--- src/rtl/uc_bus_pkg.sv ---
// Shared types for the MCU-side cartridge bus master: command opcodes,
// engine states and the latched command record.
package uc_bus_pkg;
  localparam int ADDR_W = 15;

  typedef enum logic [1:0] {
    OP_SETADDR = 2'd0,
    OP_WRITE   = 2'd1,
    OP_READ    = 2'd2,
    OP_NOP     = 2'd3
  } op_e;

  typedef enum logic [3:0] {
    S_IDLE, S_LO_SET, S_LO_STB, S_HI_SET, S_HI_STB,
    S_ACC_REQ, S_ACC_REL, S_INC_STB, S_RSP
  } state_e;

  typedef struct packed {
    op_e               op;
    logic [ADDR_W-1:0] addr;
    logic [7:0]        wdata;
  } cmd_t;
endpackage

--- src/rtl/uc_bus_master_if.sv ---
// Host command/response stream plus the CPLD pad-side signals of the bus master.
interface uc_bus_master_if;
  import uc_bus_pkg::*;

  logic              cmd_valid;
  logic              cmd_ready;
  logic [1:0]        cmd_op;
  logic [ADDR_W-1:0] cmd_addr;
  logic [7:0]        cmd_wdata;
  logic              rsp_valid;
  logic [7:0]        rsp_data;
  logic              rsp_err;
  logic [7:0]        uc_data_i;
  logic [7:0]        uc_data_o;
  logic              uc_data_oe;
  logic              uc_read;
  logic              uc_write;
  logic              set_addr_lo;
  logic              set_addr_hi;
  logic              strobe_addr;
  logic              uc_ack;

  modport master (
    input  cmd_valid, cmd_op, cmd_addr, cmd_wdata, uc_data_i, uc_ack,
    output cmd_ready, rsp_valid, rsp_data, rsp_err, uc_data_o, uc_data_oe,
           uc_read, uc_write, set_addr_lo, set_addr_hi, strobe_addr
  );

  modport slave (
    output cmd_valid, cmd_op, cmd_addr, cmd_wdata, uc_data_i, uc_ack,
    input  cmd_ready, rsp_valid, rsp_data, rsp_err, uc_data_o, uc_data_oe,
           uc_read, uc_write, set_addr_lo, set_addr_hi, strobe_addr
  );
endinterface

--- src/rtl/uc_bus_master_strobe_gen.sv ---
// Address-strobe timer: SETUP low cycles, STROBE_W high cycles, one hold cycle.
// done is high during the hold cycle. SETUP must be at least 1.
module uc_strobe_gen #(
  parameter int SETUP    = 2,
  parameter int STROBE_W = 2
) (
  input  logic clk,
  input  logic rst,
  input  logic start,
  output logic strobe,
  output logic done
);
  localparam int TOT = SETUP + STROBE_W;
  localparam int CW  = $clog2(TOT + 2);
  localparam logic [CW-1:0] ON_AT   = CW'(SETUP);
  localparam logic [CW-1:0] HOLD_AT = CW'(TOT);

  logic [CW-1:0] cnt, nxt;

  // cnt holds the index of the current cycle within the sequence; the start cycle is 0
  assign nxt = start ? CW'(1) : cnt + CW'(1);

  always_ff @(posedge clk) begin
    if (rst) begin
      cnt    <= '0;
      strobe <= 1'b0;
      done   <= 1'b0;
    end else if (start || cnt != '0) begin
      cnt    <= (nxt > HOLD_AT) ? '0 : nxt;
      strobe <= (nxt >= ON_AT) && (nxt < HOLD_AT);
      done   <= (nxt == HOLD_AT);
    end else begin
      strobe <= 1'b0;
      done   <= 1'b0;
    end
  end
endmodule

--- src/rtl/uc_bus_master.sv ---
// Clocked engine for the CPLD microcontroller port: address loads, strobes and
// the four-phase access handshake. UC_MASTER_AUTOINC_EN skips address loads on hits.
module uc_bus_master
  import uc_bus_pkg::*;
#(
  parameter int SETUP       = 2,
  parameter int STROBE_W    = 2,
  parameter int ACK_TIMEOUT = 1024
) (
  input logic             clk,
  input logic             rst,
  uc_bus_master_if.master bus
);
`ifdef UC_MASTER_AUTOINC_EN
  localparam bit AUTOINC = 1'b1;
`else
  localparam bit AUTOINC = 1'b0;
`endif
  localparam int TMAX = (ACK_TIMEOUT > SETUP) ? ACK_TIMEOUT : SETUP;
  localparam int TW   = $clog2(TMAX + 1);
  localparam logic [TW-1:0] TO_LAST = TW'(ACK_TIMEOUT - 1);
  localparam logic [TW-1:0] SU_LAST = TW'(SETUP - 1);

  state_e            st;
  cmd_t              cmd, new_cmd;
  logic [ADDR_W-1:0] cur_addr;
  logic              addr_vld, req_up, skip_load;
  logic [TW-1:0]     tmr;
  logic              ack_m, ack_s;
  logic              sg_start, sg_done;

  always_comb begin
    new_cmd.op    = op_e'(bus.cmd_op);
    new_cmd.addr  = bus.cmd_addr;
    new_cmd.wdata = bus.cmd_wdata;
  end

  assign skip_load = AUTOINC && addr_vld && (cur_addr == bus.cmd_addr);

  always_ff @(posedge clk) begin
    if (rst) begin
      ack_m <= 1'b0;
      ack_s <= 1'b0;
    end else begin
      ack_m <= bus.uc_ack;
      ack_s <= ack_m;
    end
  end

  uc_strobe_gen #(.SETUP(SETUP), .STROBE_W(STROBE_W)) u_stb (
    .clk    (clk),
    .rst    (rst),
    .start  (sg_start),
    .strobe (bus.strobe_addr),
    .done   (sg_done)
  );

  always_ff @(posedge clk) begin
    if (rst) begin
      st              <= S_IDLE;
      cmd             <= '0;
      cur_addr        <= '0;
      addr_vld        <= 1'b0;
      req_up          <= 1'b0;
      tmr             <= '0;
      sg_start        <= 1'b0;
      bus.cmd_ready   <= 1'b0;
      bus.rsp_valid   <= 1'b0;
      bus.rsp_data    <= '0;
      bus.rsp_err     <= 1'b0;
      bus.uc_data_o   <= '0;
      bus.uc_data_oe  <= 1'b0;
      bus.uc_read     <= 1'b0;
      bus.uc_write    <= 1'b0;
      bus.set_addr_lo <= 1'b0;
      bus.set_addr_hi <= 1'b0;
    end else begin
      sg_start      <= 1'b0;
      bus.rsp_valid <= 1'b0;
      case (st)
        S_IDLE: begin
          if (bus.cmd_valid && bus.cmd_ready) begin
            bus.cmd_ready <= 1'b0;
            bus.rsp_data  <= '0;
            bus.rsp_err   <= 1'b0;
            cmd           <= new_cmd;
            if (new_cmd.op == OP_NOP) begin
              st            <= S_RSP;
              bus.rsp_valid <= 1'b1;
            end else if (new_cmd.op != OP_SETADDR && skip_load) begin
              st             <= S_ACC_REQ;
              tmr            <= '0;
              req_up         <= 1'b0;
              bus.uc_data_o  <= new_cmd.wdata;
              bus.uc_data_oe <= (new_cmd.op == OP_WRITE);
            end else begin
              st              <= S_LO_SET;
              sg_start        <= 1'b1;
              bus.uc_data_o   <= new_cmd.addr[7:0];
              bus.uc_data_oe  <= 1'b1;
              bus.set_addr_lo <= 1'b1;
            end
          end else begin
            bus.cmd_ready <= 1'b1;
          end
        end
        S_LO_SET: if (bus.strobe_addr) st <= S_LO_STB;
        S_LO_STB: begin
          if (sg_done) begin
            st              <= S_HI_SET;
            sg_start        <= 1'b1;
            bus.set_addr_lo <= 1'b0;
            bus.set_addr_hi <= 1'b1;
            bus.uc_data_o   <= {1'b0, cmd.addr[14:8]};
          end
        end
        S_HI_SET: if (bus.strobe_addr) st <= S_HI_STB;
        S_HI_STB: begin
          if (sg_done) begin
            bus.set_addr_hi <= 1'b0;
            cur_addr        <= cmd.addr;
            addr_vld        <= 1'b1;
            if (cmd.op == OP_SETADDR) begin
              st             <= S_RSP;
              bus.rsp_valid  <= 1'b1;
              bus.uc_data_oe <= 1'b0;
            end else begin
              // a read releases the pads here, one cycle ahead of uc_read
              st             <= S_ACC_REQ;
              tmr            <= '0;
              req_up         <= 1'b0;
              bus.uc_data_o  <= cmd.wdata;
              bus.uc_data_oe <= (cmd.op == OP_WRITE);
            end
          end
        end
        S_ACC_REQ: begin
          if (!req_up) begin
            if (cmd.op == OP_READ) begin
              bus.uc_read <= 1'b1;
              req_up      <= 1'b1;
              tmr         <= '0;
            end else if (tmr == SU_LAST) begin
              bus.uc_write <= 1'b1;
              req_up       <= 1'b1;
              tmr          <= '0;
            end else begin
              tmr <= tmr + 1'b1;
            end
          end else if (ack_s) begin
            if (cmd.op == OP_READ) bus.rsp_data <= bus.uc_data_i;
            bus.uc_read  <= 1'b0;
            bus.uc_write <= 1'b0;
            st           <= S_ACC_REL;
            tmr          <= '0;
          end else if (tmr == TO_LAST) begin
            bus.uc_read    <= 1'b0;
            bus.uc_write   <= 1'b0;
            bus.uc_data_oe <= 1'b0;
            bus.rsp_data   <= '0;
            bus.rsp_err    <= 1'b1;
            bus.rsp_valid  <= 1'b1;
            addr_vld       <= 1'b0;
            st             <= S_RSP;
          end else begin
            tmr <= tmr + 1'b1;
          end
        end
        S_ACC_REL: begin
          if (!ack_s) begin
            st             <= S_INC_STB;
            sg_start       <= 1'b1;
            bus.uc_data_oe <= 1'b0;
          end else if (tmr == TO_LAST) begin
            // the CPLD address may or may not have moved; force a reload next time
            bus.uc_data_oe <= 1'b0;
            bus.rsp_data   <= '0;
            bus.rsp_err    <= 1'b1;
            bus.rsp_valid  <= 1'b1;
            addr_vld       <= 1'b0;
            st             <= S_RSP;
          end else begin
            tmr <= tmr + 1'b1;
          end
        end
        S_INC_STB: begin
          if (sg_done) begin
            st            <= S_RSP;
            bus.rsp_valid <= 1'b1;
            cur_addr      <= cur_addr + 1'b1;
          end
        end
        S_RSP: begin
          st            <= S_IDLE;
          bus.cmd_ready <= 1'b1;
        end
        default: st <= S_IDLE;
      endcase
    end
  end
endmodule
--- src/flat_wrapper.sv ---
// flat-port wrapper written by rule: the top's interface ports become plain ports
module uc_bus_master_flat import uc_bus_pkg::*;
#(
  parameter int SETUP       = 2,
  parameter int STROBE_W    = 2,
  parameter int ACK_TIMEOUT = 1024
)
  (clk, rst, bus_cmd_valid, bus_cmd_op, bus_cmd_addr, bus_cmd_wdata, bus_uc_data_i, bus_uc_ack, bus_cmd_ready, bus_rsp_valid, bus_rsp_data, bus_rsp_err, bus_uc_data_o, bus_uc_data_oe, bus_uc_read, bus_uc_write, bus_set_addr_lo, bus_set_addr_hi, bus_strobe_addr);
  uc_bus_master_if bus_i ();
  input logic clk;
  input logic rst;
  input wire logic [$bits(bus_i.cmd_valid)-1:0] bus_cmd_valid;
  input wire logic [$bits(bus_i.cmd_op)-1:0] bus_cmd_op;
  input wire logic [$bits(bus_i.cmd_addr)-1:0] bus_cmd_addr;
  input wire logic [$bits(bus_i.cmd_wdata)-1:0] bus_cmd_wdata;
  input wire logic [$bits(bus_i.uc_data_i)-1:0] bus_uc_data_i;
  input wire logic [$bits(bus_i.uc_ack)-1:0] bus_uc_ack;
  output wire logic [$bits(bus_i.cmd_ready)-1:0] bus_cmd_ready;
  output wire logic [$bits(bus_i.rsp_valid)-1:0] bus_rsp_valid;
  output wire logic [$bits(bus_i.rsp_data)-1:0] bus_rsp_data;
  output wire logic [$bits(bus_i.rsp_err)-1:0] bus_rsp_err;
  output wire logic [$bits(bus_i.uc_data_o)-1:0] bus_uc_data_o;
  output wire logic [$bits(bus_i.uc_data_oe)-1:0] bus_uc_data_oe;
  output wire logic [$bits(bus_i.uc_read)-1:0] bus_uc_read;
  output wire logic [$bits(bus_i.uc_write)-1:0] bus_uc_write;
  output wire logic [$bits(bus_i.set_addr_lo)-1:0] bus_set_addr_lo;
  output wire logic [$bits(bus_i.set_addr_hi)-1:0] bus_set_addr_hi;
  output wire logic [$bits(bus_i.strobe_addr)-1:0] bus_strobe_addr;
  assign bus_i.cmd_valid = bus_cmd_valid;
  assign bus_i.cmd_op = bus_cmd_op;
  assign bus_i.cmd_addr = bus_cmd_addr;
  assign bus_i.cmd_wdata = bus_cmd_wdata;
  assign bus_i.uc_data_i = bus_uc_data_i;
  assign bus_i.uc_ack = bus_uc_ack;
  assign bus_cmd_ready = bus_i.cmd_ready;
  assign bus_rsp_valid = bus_i.rsp_valid;
  assign bus_rsp_data = bus_i.rsp_data;
  assign bus_rsp_err = bus_i.rsp_err;
  assign bus_uc_data_o = bus_i.uc_data_o;
  assign bus_uc_data_oe = bus_i.uc_data_oe;
  assign bus_uc_read = bus_i.uc_read;
  assign bus_uc_write = bus_i.uc_write;
  assign bus_set_addr_lo = bus_i.set_addr_lo;
  assign bus_set_addr_hi = bus_i.set_addr_hi;
  assign bus_strobe_addr = bus_i.strobe_addr;
  uc_bus_master #(.SETUP(SETUP), .STROBE_W(STROBE_W), .ACK_TIMEOUT(ACK_TIMEOUT)) u_core (.clk(clk), .rst(rst), .bus(bus_i));
endmodule
--- config.mk ---
export PLATFORM = ihp-sg13g2
export DESIGN_NAME = uc_bus_master_flat
export DESIGN_NICKNAME = d
export VERILOG_FILES = /design/src/rtl/uc_bus_pkg.sv /design/src/rtl/uc_bus_master_if.sv /design/src/rtl/uc_bus_master_strobe_gen.sv /design/src/rtl/uc_bus_master.sv /design/src/flat_wrapper.sv
export SDC_FILE = /design/constraint.sdc
export NUM_CORES = 1
export LEC_CHECK = 0
export BUFFER_PORTS_ARGS = -buffer_cell sg13g2_buf_4
export CORE_MARGIN = 18
export CORE_UTILIZATION = 50
export CTS_CLUSTER_DIAMETER = 80
export DETAILED_ROUTE_END_ITERATION = 16
export PLACE_DENSITY = 0.72
export SKIP_LAST_GASP = 1
export SYNTH_ARGS = -nofsm -noshare
export SYNTH_HDL_FRONTEND = slang
export SYNTH_HIERARCHICAL = 1
export SYNTH_SLANG_ARGS = --single-unit
--- constraint.sdc ---
create_clock -name clk -period 1.4 [get_ports clk]
set_input_delay 0.07 -clock clk [delete_from_list [all_inputs] [get_ports clk]]
set_output_delay 0.07 -clock clk [all_outputs]
set_load 0.03 [all_outputs]
# Yosys cells after proc, flatten, opt, wreduce, memory -nomap -nowiden
# Cells that the tools add are included.
# Widths: inputs -> output; s select.
[op_classes]
add_sub_neg = 2
multipliers = 0
div = 0
n_lt_le_gt_ge = 3
n_eq_ne = 28
shifts = 0
muxes = 85
n_bitwise = 1
reduce_logical = 29
[op_table]
columns = ["operator", "n"]
rows = [
  ["$mux 11", 8],
  ["$mux 8", 11],
  ["$mux 4", 12],
  ["$pmux 8 s3", 2],
  ["$mux 1", 40],
  ["$pmux 11 s3", 1],
  ["$pmux 4 s8", 1],
  ["$eq 4x3->1 const B", 4],
  ["$ne 2x2->1 const B", 8],
  ["$reduce_and 4->1", 3],
  ["$reduce_and 6->1", 2],
  ["$reduce_bool 2->1", 6],
  ["$reduce_bool 3->1", 4],
  ["$add 11x1->11 const B", 1],
  ["$eq 11x1->1 const B", 1],
  ["$eq 11x10->1 const B", 1],
  ["$reduce_and 5->1", 2],
  ["$reduce_and 3->1", 3],
  ["$eq 4x2->1 const B", 2],
  ["$ne 2x1->1 const B", 4],
  ["$pmux 1 s2", 4],
  ["$reduce_and 7->1", 1],
  ["$mux 3", 2],
  ["$ne 3x3->1 const B", 2],
  ["other kinds (20)", 23],
]
[totals]
reg_bits = 73
latchBits = 0
ram_bits = 0
romBits = 0
inputBits = 37
out_inout_bits = 25
elab_cells = 170
mem_count = 0

# Depth between registers and ports, before layout
# Gate-level depths: netlist of the first run.
[logic_depth]
word_depth = 5
mapped_depth = 9
mapped_depth_nobuf = 5

# By module
# Netlist of the first run, hierarchy kept.
[by_module_without_submodules]
columns = ["mod", "n_inst", "cells_per_inst", "area_per_inst_um2", "seq_area_each_um2"]
rows = [
  ["uc_bus_master", 1, 463, 6817.8, 2939.3],
  ["uc_strobe_gen", 1, 16, 353.8, 244.9],
]

# Worst setup path after synthesis of the first run
# Ideal clock, no wire load.
[synth_timing]
path_kind = "reg-to-reg"
start = "register u_core.st[0]"
end = "register u_core/bus.uc_data_o[7] (netlist name)"
setup_time_ns = 0.117
arrival_ns = 1.136
required_ns = 1.283
path_slack_ns = 0.147
path_stages_with_launch = 10
n_path_buf = 4
synth_period_minus_slack_ns = 1.253
path_cell_list = "dfrbpq_1 -> buf_8 -> or2_1 -> buf_1 -> or4_1 -> o21ai_1 -> buf_4 -> buf_8 -> nand4_1 -> and3_1"
[synth_between]
elab_chain_cells = 3
elab_cells_between_ends = 11
cone_classes = "eq/ne: 7; mux: 1; reduce/logical: 3"
[synth_rtl]
columns = ["element", "line", "rtl"]
rows = [
  ["start: declaration", "uc_bus_master.sv:24", "state_e st;"],
  ["start signal: assignment", "uc_bus_master.sv:60", "st <= S_IDLE;"],
  ["start signal: assignment", "uc_bus_master.sv:88", "st <= S_RSP;"],
  ["start signal: assignment", "uc_bus_master.sv:91", "st <= S_ACC_REQ;"],
  ["$eq 4x2->1, or another cell as far along", "uc_bus_master.sv:80", "case (st)"],
  ["$ne 2x2->1 (no line), or another cell as far along", "n/a", ""],
  ["$reduce_and 6->1 (no line)", "n/a", ""],
]
# Parallel ways exist; a longest one is shown, timed or not.
# A chain may end at the register's enable or synchronous reset.

# Worst setup path in the final report of the first run
[layout_timing]
start = "register u_core.st[1]"
end = "register u_core/cmd[22] in the netlist's numbering"
[layout_between]
elab_chain_cells = 2
[layout_rtl]
columns = ["element", "line", "rtl"]
rows = [
  ["$logic_not 4->1", "uc_bus_master.sv:80", ""],
  ["$reduce_and 2->1 (no line)", "n/a", ""],
  ["end signal: assignment", "uc_bus_master.sv:86", "cmd <= new_cmd;"],
  ["end: declaration", "uc_bus_master.sv:25", "cmd_t cmd, new_cmd;"],
]
# Every way passes these cells.

==> impl_metrics.ini, run 1 <==
[status]
status = finished with violations
violations = max-fanout violations

[floorplan]
io_pins = 62
die_width_um = 155.8
start_util_pct = 51.21
core_area_mm2 = 0.01401
rows = 31
num_tap_cells = 0
dieArea_mm2 = 0.02426
floorplan.die.height_um = 155.8

[timing]
report.final.slew_viol_count = 0
rsz0062_at_grt = true
drv_fanout = 1
fin_crit_ns = 1.319
relSlewSlack_pct = 87.99
totalNegativeSetupSlack_ns = 0
tightestPinTransition_ns = 0.3011
finalSetupViolCount = 0
whs_ns = 0.04212
final_hold_viol_count = 0
fin_crit_sh_pct = 94.24
skew_ns = 0.004802
max_freq_mhz = 757.9

[clocking]
cts.clk_slew.worst_paths_ns = 0.03
clockBufferDepth = 2
cts_inserted_buffers = 17
clock_latency_ns = 0.34
cts.sinks = 65
cts_max_level = 4
cts-root-buf = buf_4
cts_tree = done

[yosys]
synth-seq-cells = 65
seq_area_frac_synth_pct = 44.40
yosysWarnings = 5
netlist_instances = 479
avgSynthCellArea_um2 = 14.97
syn_area_mm2 = 0.007172
synth_flop_cell = dfrbpq_1
ys_types = 33

[global_route]
grt_pass1_wl_mm = 25.02
grt-ovfl-total = 0
first_global_vias = 3996
grt_max_degree = 17
track_usage_pct = 8.999
antenna_found_initial = 0

[route]
vias = 4058
dr.pass1.iters = 4
wl_mm = 15.64
vias_per_cell = 5.764
first_iter_violations = 330
drcViolationCount = 0
ant_nets = 0
wl_per_cell_um = 22.21

[worst_hold_path]
min_path_type = in -> reg

[worst_setup_path]
arrival_ns = 1.53
critPathKind = reg -> reg
cp-start-kind = flip-flop
cp.required_ns = 1.61
path_max_fanout = 7
end_kind = flip-flop

[power_and_ir_drop]
power_uw = 6995
total_leakage_power_uw = 0.3373
p_per_area_mw_per_mm2 = 725.0
ir_worst_vdd_v = 0.01344

[placed_design]
dpl-instance-area_mm2 = 0.008600
io_buffers = 61
placed_cells = 636
gp_congestion = 0.5036
hpwlAfterDp_mm = 12.00

[flow_run]
max-cap-violations = 0

[layout]
design_area_mm2 = 0.009647
layout.cells.non_filler = 704
drive_gt1_share_pct = 14.63
syn_to_final_growth_pct = 34.51
n_fill_cell = 671
antenna-diode-count = 0
finalNetCount = 728
-- through the flow --
step | util, % | worst slack, ns
detailed placement | 61.41 | 0.02873
floorplan | - | 0.1469
global route | 68.88 | -0.01827
global placement | 61.41 | 0.03557
CTS | 68.05 | 0.007755
finish | 68.88 | 0.08057
-- sequential cells by signal (all words and copies together), names as in the netlist --
name and flops:
u_core/bus.rsp_data 8, u_core/ack_m 1, u_core/bus.cmd_ready 1, u_core/u_stb/cnt 3, u_core/cmd 17, u_core/tmr 11, u_core/bus.set_addr_lo 1, u_core/bus.uc_write 1
u_core/bus.rsp_valid 1, u_core/bus.set_addr_hi 1, u_core/u_stb/done 1, u_core/sg_start 1, u_core/req_up 1, u_core/bus.rsp_err 1, u_core/ack_s 1, u_core/bus.uc_read 1
u_core/bus.uc_data_o 8, u_core/st 4, u_core/u_stb/strobe 1, u_core/bus.uc_data_oe 1
-- layer usage --
layer   track usage [%]  vias up  routed length (µm)
Metal5                0        -                   4
Metal4          0.01891        2                 702
Metal3            13.43      136                6450
Metal2            23.73     1800                8479
Metal1                -     2120                   -
-- cell families after synthesis --
group / share of synthesized area [%]
buffers and inverters: 7.742
AO/OA/AOI/OAI: 18.69
XOR/XNOR: 0.4048
AND/OR/NAND/NOR: 28.56
flip-flops: 44.40
other: 0.2024
-- worst max-delay path, cell delays in order, from the launching register on --
cell      delay, ns
dfrbpq_1       0.24
buf_1          0.14
nor2_2         0.07
buf_2          0.13
nand4_1        0.19
buf_1          0.13
buf_1          0.07
buf_1          0.10
nand2_1        0.05
a21oi_1        0.07
-- cell usage after synthesis, types with 11 or more instances --
cell	number	area [µm²]
and4_1	11	159.7
buf_1	18	130.6
dfrbpq_1	65	3184
a22oi_1	19	206.1
nor3_1	22	199.6
nand3_1	13	117.9
a21oi_1	47	426.4
nor4_1	11	119.8
nor2_1	23	166.9
nand2_1	63	457.2
buf_2	11	99.79
nand2b_1	16	145.2
o21ai_1	51	462.7
nor2b_1	18	163.3
inv_1	17	92.53
-- placed cells by master, fill, tap and decap left out, types with 4 or more instances in the layout --
| master | Yosys | routed |
|---|---|---|
| nand3b_1 | 6 | 6 |
| tiehi | 2 | 65 |
| or2_1 | 6 | 6 |
| nand2_1 | 63 | 63 |
| a22oi_1 | 19 | 19 |
| nor3_1 | 22 | 21 |
| dfrbpq_1 | 65 | 62 |
| nand3_1 | 13 | 13 |
| a21oi_1 | 47 | 47 |
| buf_8 | 8 | 19 |
| and3_1 | 4 | 4 |
| nor4_1 | 11 | 11 |
| nor3_2 | 6 | 7 |
| and4_1 | 11 | 11 |
| nor2b_1 | 18 | 18 |
| o21ai_1 | 51 | 51 |
| a21o_1 | 9 | 9 |
| nand4_1 | 8 | 8 |
| inv_1 | 17 | 32 |
| buf_4 | 3 | 62 |
| buf_1 | 18 | 73 |
| nor2_1 | 23 | 23 |
| dlygate4sd3_1 | 0 | 28 |
| nand2b_1 | 16 | 15 |
| buf_2 | 11 | 5 |
| a221oi_1 | 7 | 7 |
-- power by group --
group	switching [µW]	internal, µW	total [µW]
sequential	165	2950	3120
clock	570	894	1460
combinational	1400	1020	2410
-- area by class of cell --
class	instances	area [µm²]	area share, %
Multi-Input combinational cell	355	3431	35.57
Sequential cell	65	3190	33.06
Timing Repair Buffer	170	1989	20.61
Tie cell	65	471.7	4.890
Clock buffer	17	391.9	4.062
Inverter	17	92.53	0.9592
Clock inverter	15	81.65	0.8463
-- path summary, 6_finish.rpt --
kind / endpoint / cells after the start / start / slack, ns
min: u_core/bus.uc_data_o[6] / 4 / bus_cmd_addr[6] / 0.04
min reg2reg: u_core/ack_s / 1 / u_core/ack_m / 0.26
max reg2reg: u_core/cmd[22] / 9 / u_core/st[1] / 0.08
max: u_core/cmd[22] / 9 / u_core/st[1] / 0.08
-- timing repair --
action                                 in CTS  in global routing
gates resized for setup                     0                  8
hold buffers                               28                  0
setup buffers                               0                  8
endpoints found under the hold margin      27                  0
setup endpoints to repair                   0                 40
Note: power is estimated with default switching activity, not from simulation.
==> inputs of run 2 (changes only) <==
--- a/config.mk
+++ b/config.mk
@@ -10,6 +10,7 @@
 export CORE_UTILIZATION = 50
 export CTS_CLUSTER_DIAMETER = 80
 export DETAILED_ROUTE_END_ITERATION = 16
+export HOLD_SLACK_MARGIN = 0.1
 export PLACE_DENSITY = 0.72
 export SKIP_LAST_GASP = 1
 export SYNTH_ARGS = -nofsm -noshare
==> run 2 against run 1 <==
The flow still finishes with violations (max-fanout violations); critical path depth unchanged; combinational power barely moved; final cell count grew 1.1%; worst hold slack improved by 0.13 ns; via count rose by 1.9%; global-route usage rose by 0.19 points; final area increased by 1.4%; critical path type unchanged; largest cell class unchanged; highest routed layer unchanged.
==> impl_metrics.ini, run 2 (synthesis results as in run 1) <==
[status]
status = finished with violations
violations = max-fanout violations

[worst_hold_path]
worstHoldStart = bus_cmd_valid
min_path_type = in -> reg

[power_and_ir_drop]
pwr-share-clk_pct = 20.8
p_sw_share_pct = 30.55
switchingPower_uw = 2144
power_uw = 7018
seqPwrFrac_pct = 44.4
p_int_uw = 4874
pwr-share-comb_pct = 34.7
total_leakage_power_uw = 0.3323
p_per_area_mw_per_mm2 = 717.3
ir_worst_vdd_v = 0.01346

[timing]
final_hold_viol_count = 0
skew_ns = 0.003774
rsz0062_at_grt = true
relSlewSlack_pct = 87.25
fin_crit_ns = 1.340
finalSetupViolCount = 0
fin_crit_sh_pct = 95.70
tightestPinTransition_ns = 0.3197
drv_fanout = 1
totalNegativeSetupSlack_ns = 0
report.final.slew_viol_count = 0
max_freq_mhz = 746.4
layout_setup_ws_ns = 0.06016

[route]
ant_nets = 0
first_iter_violations = 339
drcViolationCount = 0
wl_per_cell_um = 22.42
vias = 4136
vias_per_cell = 5.809
wl_mm = 15.96
dr.pass1.iters = 4

[worst_setup_path]
critPathLaunch = u_core/st[1]
cp.required_ns = 1.61
arrival_ns = 1.55
reg2reg_from = u_core/st[1]
path_max_fanout = 7
end_kind = flip-flop
critPathKind = reg -> reg
cp-start-kind = flip-flop

[floorplan]
core_area_mm2 = 0.01401
dieArea_mm2 = 0.02426
floorplan.die.height_um = 155.8
start_util_pct = 51.21
num_tap_cells = 0
io_pins = 62
rows = 31
die_width_um = 155.8

[clocking]
cts_max_level = 4
clock_latency_ns = 0.34
cts_tree = done
clockBufferDepth = 2
cts.sinks = 65
cts-root-buf = buf_4
cts_inserted_buffers = 17
cts.clk_slew.worst_paths_ns = 0.03

[layout]
finalNetCount = 736
top_register = u_core/cmd
largest_reg_flops = 17
syn_to_final_growth_pct = 36.40
final_common_cell = buf_1
largestRegisters = u_core/cmd: 17 flops, u_core/tmr: 11 flops
drive_gt1_share_pct = 14.47
antenna-diode-count = 0
final_cell_mix = buf_1, tiehi, buf_4, nand2_1, dfrbpq_1

[placed_design]
hpwlAfterDp_mm = 12.00
gp_congestion = 0.5036
preCtsSetupSlack_ns = 0.02873
io_buffers = 61

[flow_run]
max-cap-violations = 0

[global_route]
grt-ovfl-total = 0
grt_max_degree = 17
track_usage_pct = 9.184
antenna_found_initial = 0
grt_pass1_wl_mm = 25.30
first_global_vias = 4018
==> run 2: cell types whose count changed in the layout (fill, tap and decap cells not counted) <==
| cell | before | now |
|---|---|---|
| buf_4 | 62 | 63 |
| buf_2 | 5 | 4 |
| dlygate4sd3_1 | 28 | 36 |
==> run 2: power by group through the flow <==
stage               Combinational [µW]  Clock [µW]  Sequential [µW]
floorplan                         1570           0             3220
global placement                  2220           0             3130
detailed placement                2260           0             3140
CTS                               2340        1500             3110
global route                      2660        1590             3150
finish                            2440        1460             3120
==> run 2: worst paths after layout <==
kind / end / slack [ns] / cells after the start
max reg2reg: u_core/cmd[22] / 0.06 / 9
max: u_core/cmd[22] / 0.06 / 9
min reg2reg: u_core/ack_s / 0.26 / 1
min: u_core/st[3] / 0.17 / 5
==> run 2: stage by stage <==
stage | utilization (%) | hold WS [ns] | area (µm²) | std cells
after CTS | 68.99 | 0.1644 | 9662 | 704
after floorplan | - | 0.1301 | 7630 | 542
after global placement | 61.41 | 0.2250 | 8600 | 636
final | 69.85 | 0.1724 | 9783 | 712
after global routing | 69.85 | 0.1646 | 9783 | 712
after detailed placement | 61.41 | 0.2344 | 8600 | 636
==> run 2: area by class of cell <==
cell class | instances | area [µm²]
Fill cell | 660 | 4222
Clock buffer | 17 | 391.9
Clock inverter | 15 | 81.65
Sequential cell | 65 | 3190
Tie cell | 65 | 471.7
Inverter | 17 | 92.53
Multi-Input combinational cell | 355 | 3431
Timing Repair Buffer | 178 | 2125
==> run 2: worst max-delay path, cell delays in order (launching register included) <==
cell	delay (ns)
dfrbpq_1	0.24
buf_1	0.14
nor2_2	0.07
buf_2	0.13
nand4_1	0.20
buf_1	0.13
buf_1	0.07
buf_1	0.10
nand2_1	0.05
a21oi_1	0.07
==> run 2: metal layers <==
metal   vias to the layer above  global-route usage [%]  wire length (µm)
Metal5                        -                       0                 4
Metal4                        2                 0.01891               860
Metal3                      168                   12.98              6446
Metal2                     1833                   25.17              8648
Metal1                     2133                       -                 -
==> run 2: what timing repair did <==
| item | in CTS | in global routing |
|---|---|---|
| setup buffers | 0 | 8 |
| gates resized for setup | 0 | 9 |
| endpoints found under the hold margin | 42 | 0 |
| hold buffers | 36 | 0 |
| setup endpoints to repair | 0 | 40 |
==> inputs of run 3 (changes only) <==
--- a/config.mk
+++ b/config.mk
@@ -7,11 +7,10 @@
 export LEC_CHECK = 0
 export BUFFER_PORTS_ARGS = -buffer_cell sg13g2_buf_4
 export CORE_MARGIN = 18
-export CORE_UTILIZATION = 50
+export CORE_UTILIZATION = 32
 export CTS_CLUSTER_DIAMETER = 80
 export DETAILED_ROUTE_END_ITERATION = 16
 export HOLD_SLACK_MARGIN = 0.1
-export PLACE_DENSITY = 0.72
 export SKIP_LAST_GASP = 1
 export SYNTH_ARGS = -nofsm -noshare
 export SYNTH_HDL_FRONTEND = slang
==> run 3 against run 2 <==
The flow still finishes with violations (max-fanout violations); highest routed layer is now Metal4; die area is 42% higher; total power grew 15%; largest cell class unchanged; critical path type unchanged; final area increased by 3.1%; non-clock buffer count shrank 8; clock power rose by 68%; sequential share of layout area fell by 1.0 points; sequential power is essentially flat; largest power group unchanged.
==> impl_metrics.ini, run 3 (synthesis results as in run 1) <==
[clocking]
cts-root-buf = buf_8
cts_inserted_buffers = 17
cts.sinks = 65
cts_max_level = 4
cts.clk_slew.worst_paths_ns = 0.03
clock_latency_ns = 0.30
cts_tree = done
clockBufferDepth = 2

[timing]
fin_crit_sh_pct = 96.22
drv_fanout = 1
finalSetupViolCount = 0
skew_ns = 0.003253
final_hold_viol_count = 0
tightestPinTransition_ns = 0.3449
totalNegativeSetupSlack_ns = 0
relSlewSlack_pct = 86.24
rsz0062_at_grt = true
max_freq_mhz = 742.3
report.final.slew_viol_count = 0
fin_crit_ns = 1.347

[power_and_ir_drop]
total_leakage_power_uw = 0.8105
ir_worst_vdd_v = 0.009114
p_per_area_mw_per_mm2 = 798.7

[floorplan]
start_util_pct = 32.59
core_area_mm2 = 0.02201
rows = 39
io_pins = 62
dieArea_mm2 = 0.03449
die_width_um = 185.7
floorplan.die.height_um = 185.7
num_tap_cells = 0

[worst_hold_path]
min_path_type = in -> reg

[status]
status = finished with violations
violations = max-fanout violations

[global_route]
grt-ovfl-total = 0
track_usage_pct = 6.722
first_global_vias = 4147
antenna_found_initial = 0
grt_max_degree = 17
grt_pass1_wl_mm = 26.52

[worst_setup_path]
r2r.worst_path.cells = 8
ff2ff_setup_slack_ns = 0.05
end_kind = flip-flop
critPathCapture = u_core/bus.uc_data_o[4]
critPathKind = reg -> reg
critPathLaunch = u_core/st[3]
path_max_fanout = 8
r2r_end = u_core/bus.uc_data_o[4]
cp-start-kind = flip-flop
cp.required_ns = 1.55
arrival_ns = 1.50
reg2reg_from = u_core/st[3]

[route]
ant_nets = 0
vias = 4060
drcViolationCount = 0
wl_per_cell_um = 23.40
dr.pass1.iters = 4
wl_mm = 16.48
first_iter_violations = 259
vias_per_cell = 5.767

[layout]
layout.cells.non_filler = 704
n_fill_cell = 1330
final_cell_mix = dfrbpq_1, tiehi, buf_4, nand2_1, buf_1
drive_gt1_share_pct = 14.91
largestRegisters = u_core/cmd: 17 flops, u_core/tmr: 11 flops
top_register = u_core/cmd
finalNetCount = 728
register_area_mm2 = 0.003184
antenna-diode-count = 0
multiInputGateArea_mm2 = 0.003433
syn_to_final_growth_pct = 40.68
largest_reg_flops = 17

[placed_design]
placed_cells = 628
gp_congestion = 0.4930
hpwlAfterDp_mm = 12.54
io_buffers = 61

[flow_run]
max-cap-violations = 0
[run 3: power by group]
part           total (µW)  internal (µW)  switching, µW
clock network        2450           1740            709
logic                2510           1060           1450
registers            3100           2950            147
[run 3: critical path: stages, from the launching register on]
cell	delay (ns)
dfrbpq_1	0.24
buf_1	0.11
nor3_2	0.15
o21ai_1	0.10
o21ai_1	0.13
buf_2	0.14
buf_2	0.13
a21oi_1	0.08
nor3_1	0.13
[run 3: timing repair]
action / in CTS / in global routing
resized for setup: 1 / 5
hold buffers: 36 / 0
endpoints found under the hold margin: 42 / 0
setup buffers: 1 / 7
endpoints found under the setup margin: 4 / 27
pin swaps: 1 / 4
[run 3: cell type report]
class,instances,share of cell area (%)
clock buffers,17,7.427
clock inverters,15,0.8092
inverters,17,0.9171
multi-input cells,355,34.02
flip-flops and latches,65,31.56
tie cells,65,4.675
repair buffers,170,20.59
[run 3: how the worst min path moves through the flow]
stage	from	end	slack, ns	cells past startpoint
floorplan	rst	u_core/u_stb/cnt[1]	0.13	1
global route	bus_cmd_valid	u_core/cmd[1]	0.12	4
CTS	bus_cmd_valid	u_core/cmd[1]	0.15	4
finish	bus_cmd_valid	u_core/cmd[1]	0.12	4
global placement	bus_uc_ack	u_core/ack_m	0.22	2
detailed placement	bus_uc_ack	u_core/ack_m	0.23	2
[run 3: metrics by stage]
stage | setup slack [ns] | utilization, % | instance area [µm²] | total power [µW] | hold slack, ns
after floorplan | 0.1469 | - | 7630 | 4788 | 0.1301
final | 0.05286 | 45.85 | 10090 | 8058 | 0.1234
after global placement | 0.08068 | 38.90 | 8560 | 5420 | 0.2243
after global routing | -0.02152 | 45.85 | 10090 | 8456 | 0.1246
after CTS | 0.05304 | 45.46 | 10000 | 8031 | 0.1493
after detailed placement | 0.003632 | 38.90 | 8560 | 5470 | 0.2268
[run 3: metal layers]
layer | part of all wire [%] | vias to the layer above | global-route usage [%] | routed length, µm
Metal1 | - | 2128 | - | -
Metal2 | 56 | 1815 | 18.26 | 9209
Metal3 | 41 | 117 | 9.555 | 6684
Metal4 | 3.5 | 0 | 0.03916 | 581
Metal5 | 0 | - | 0 | 0
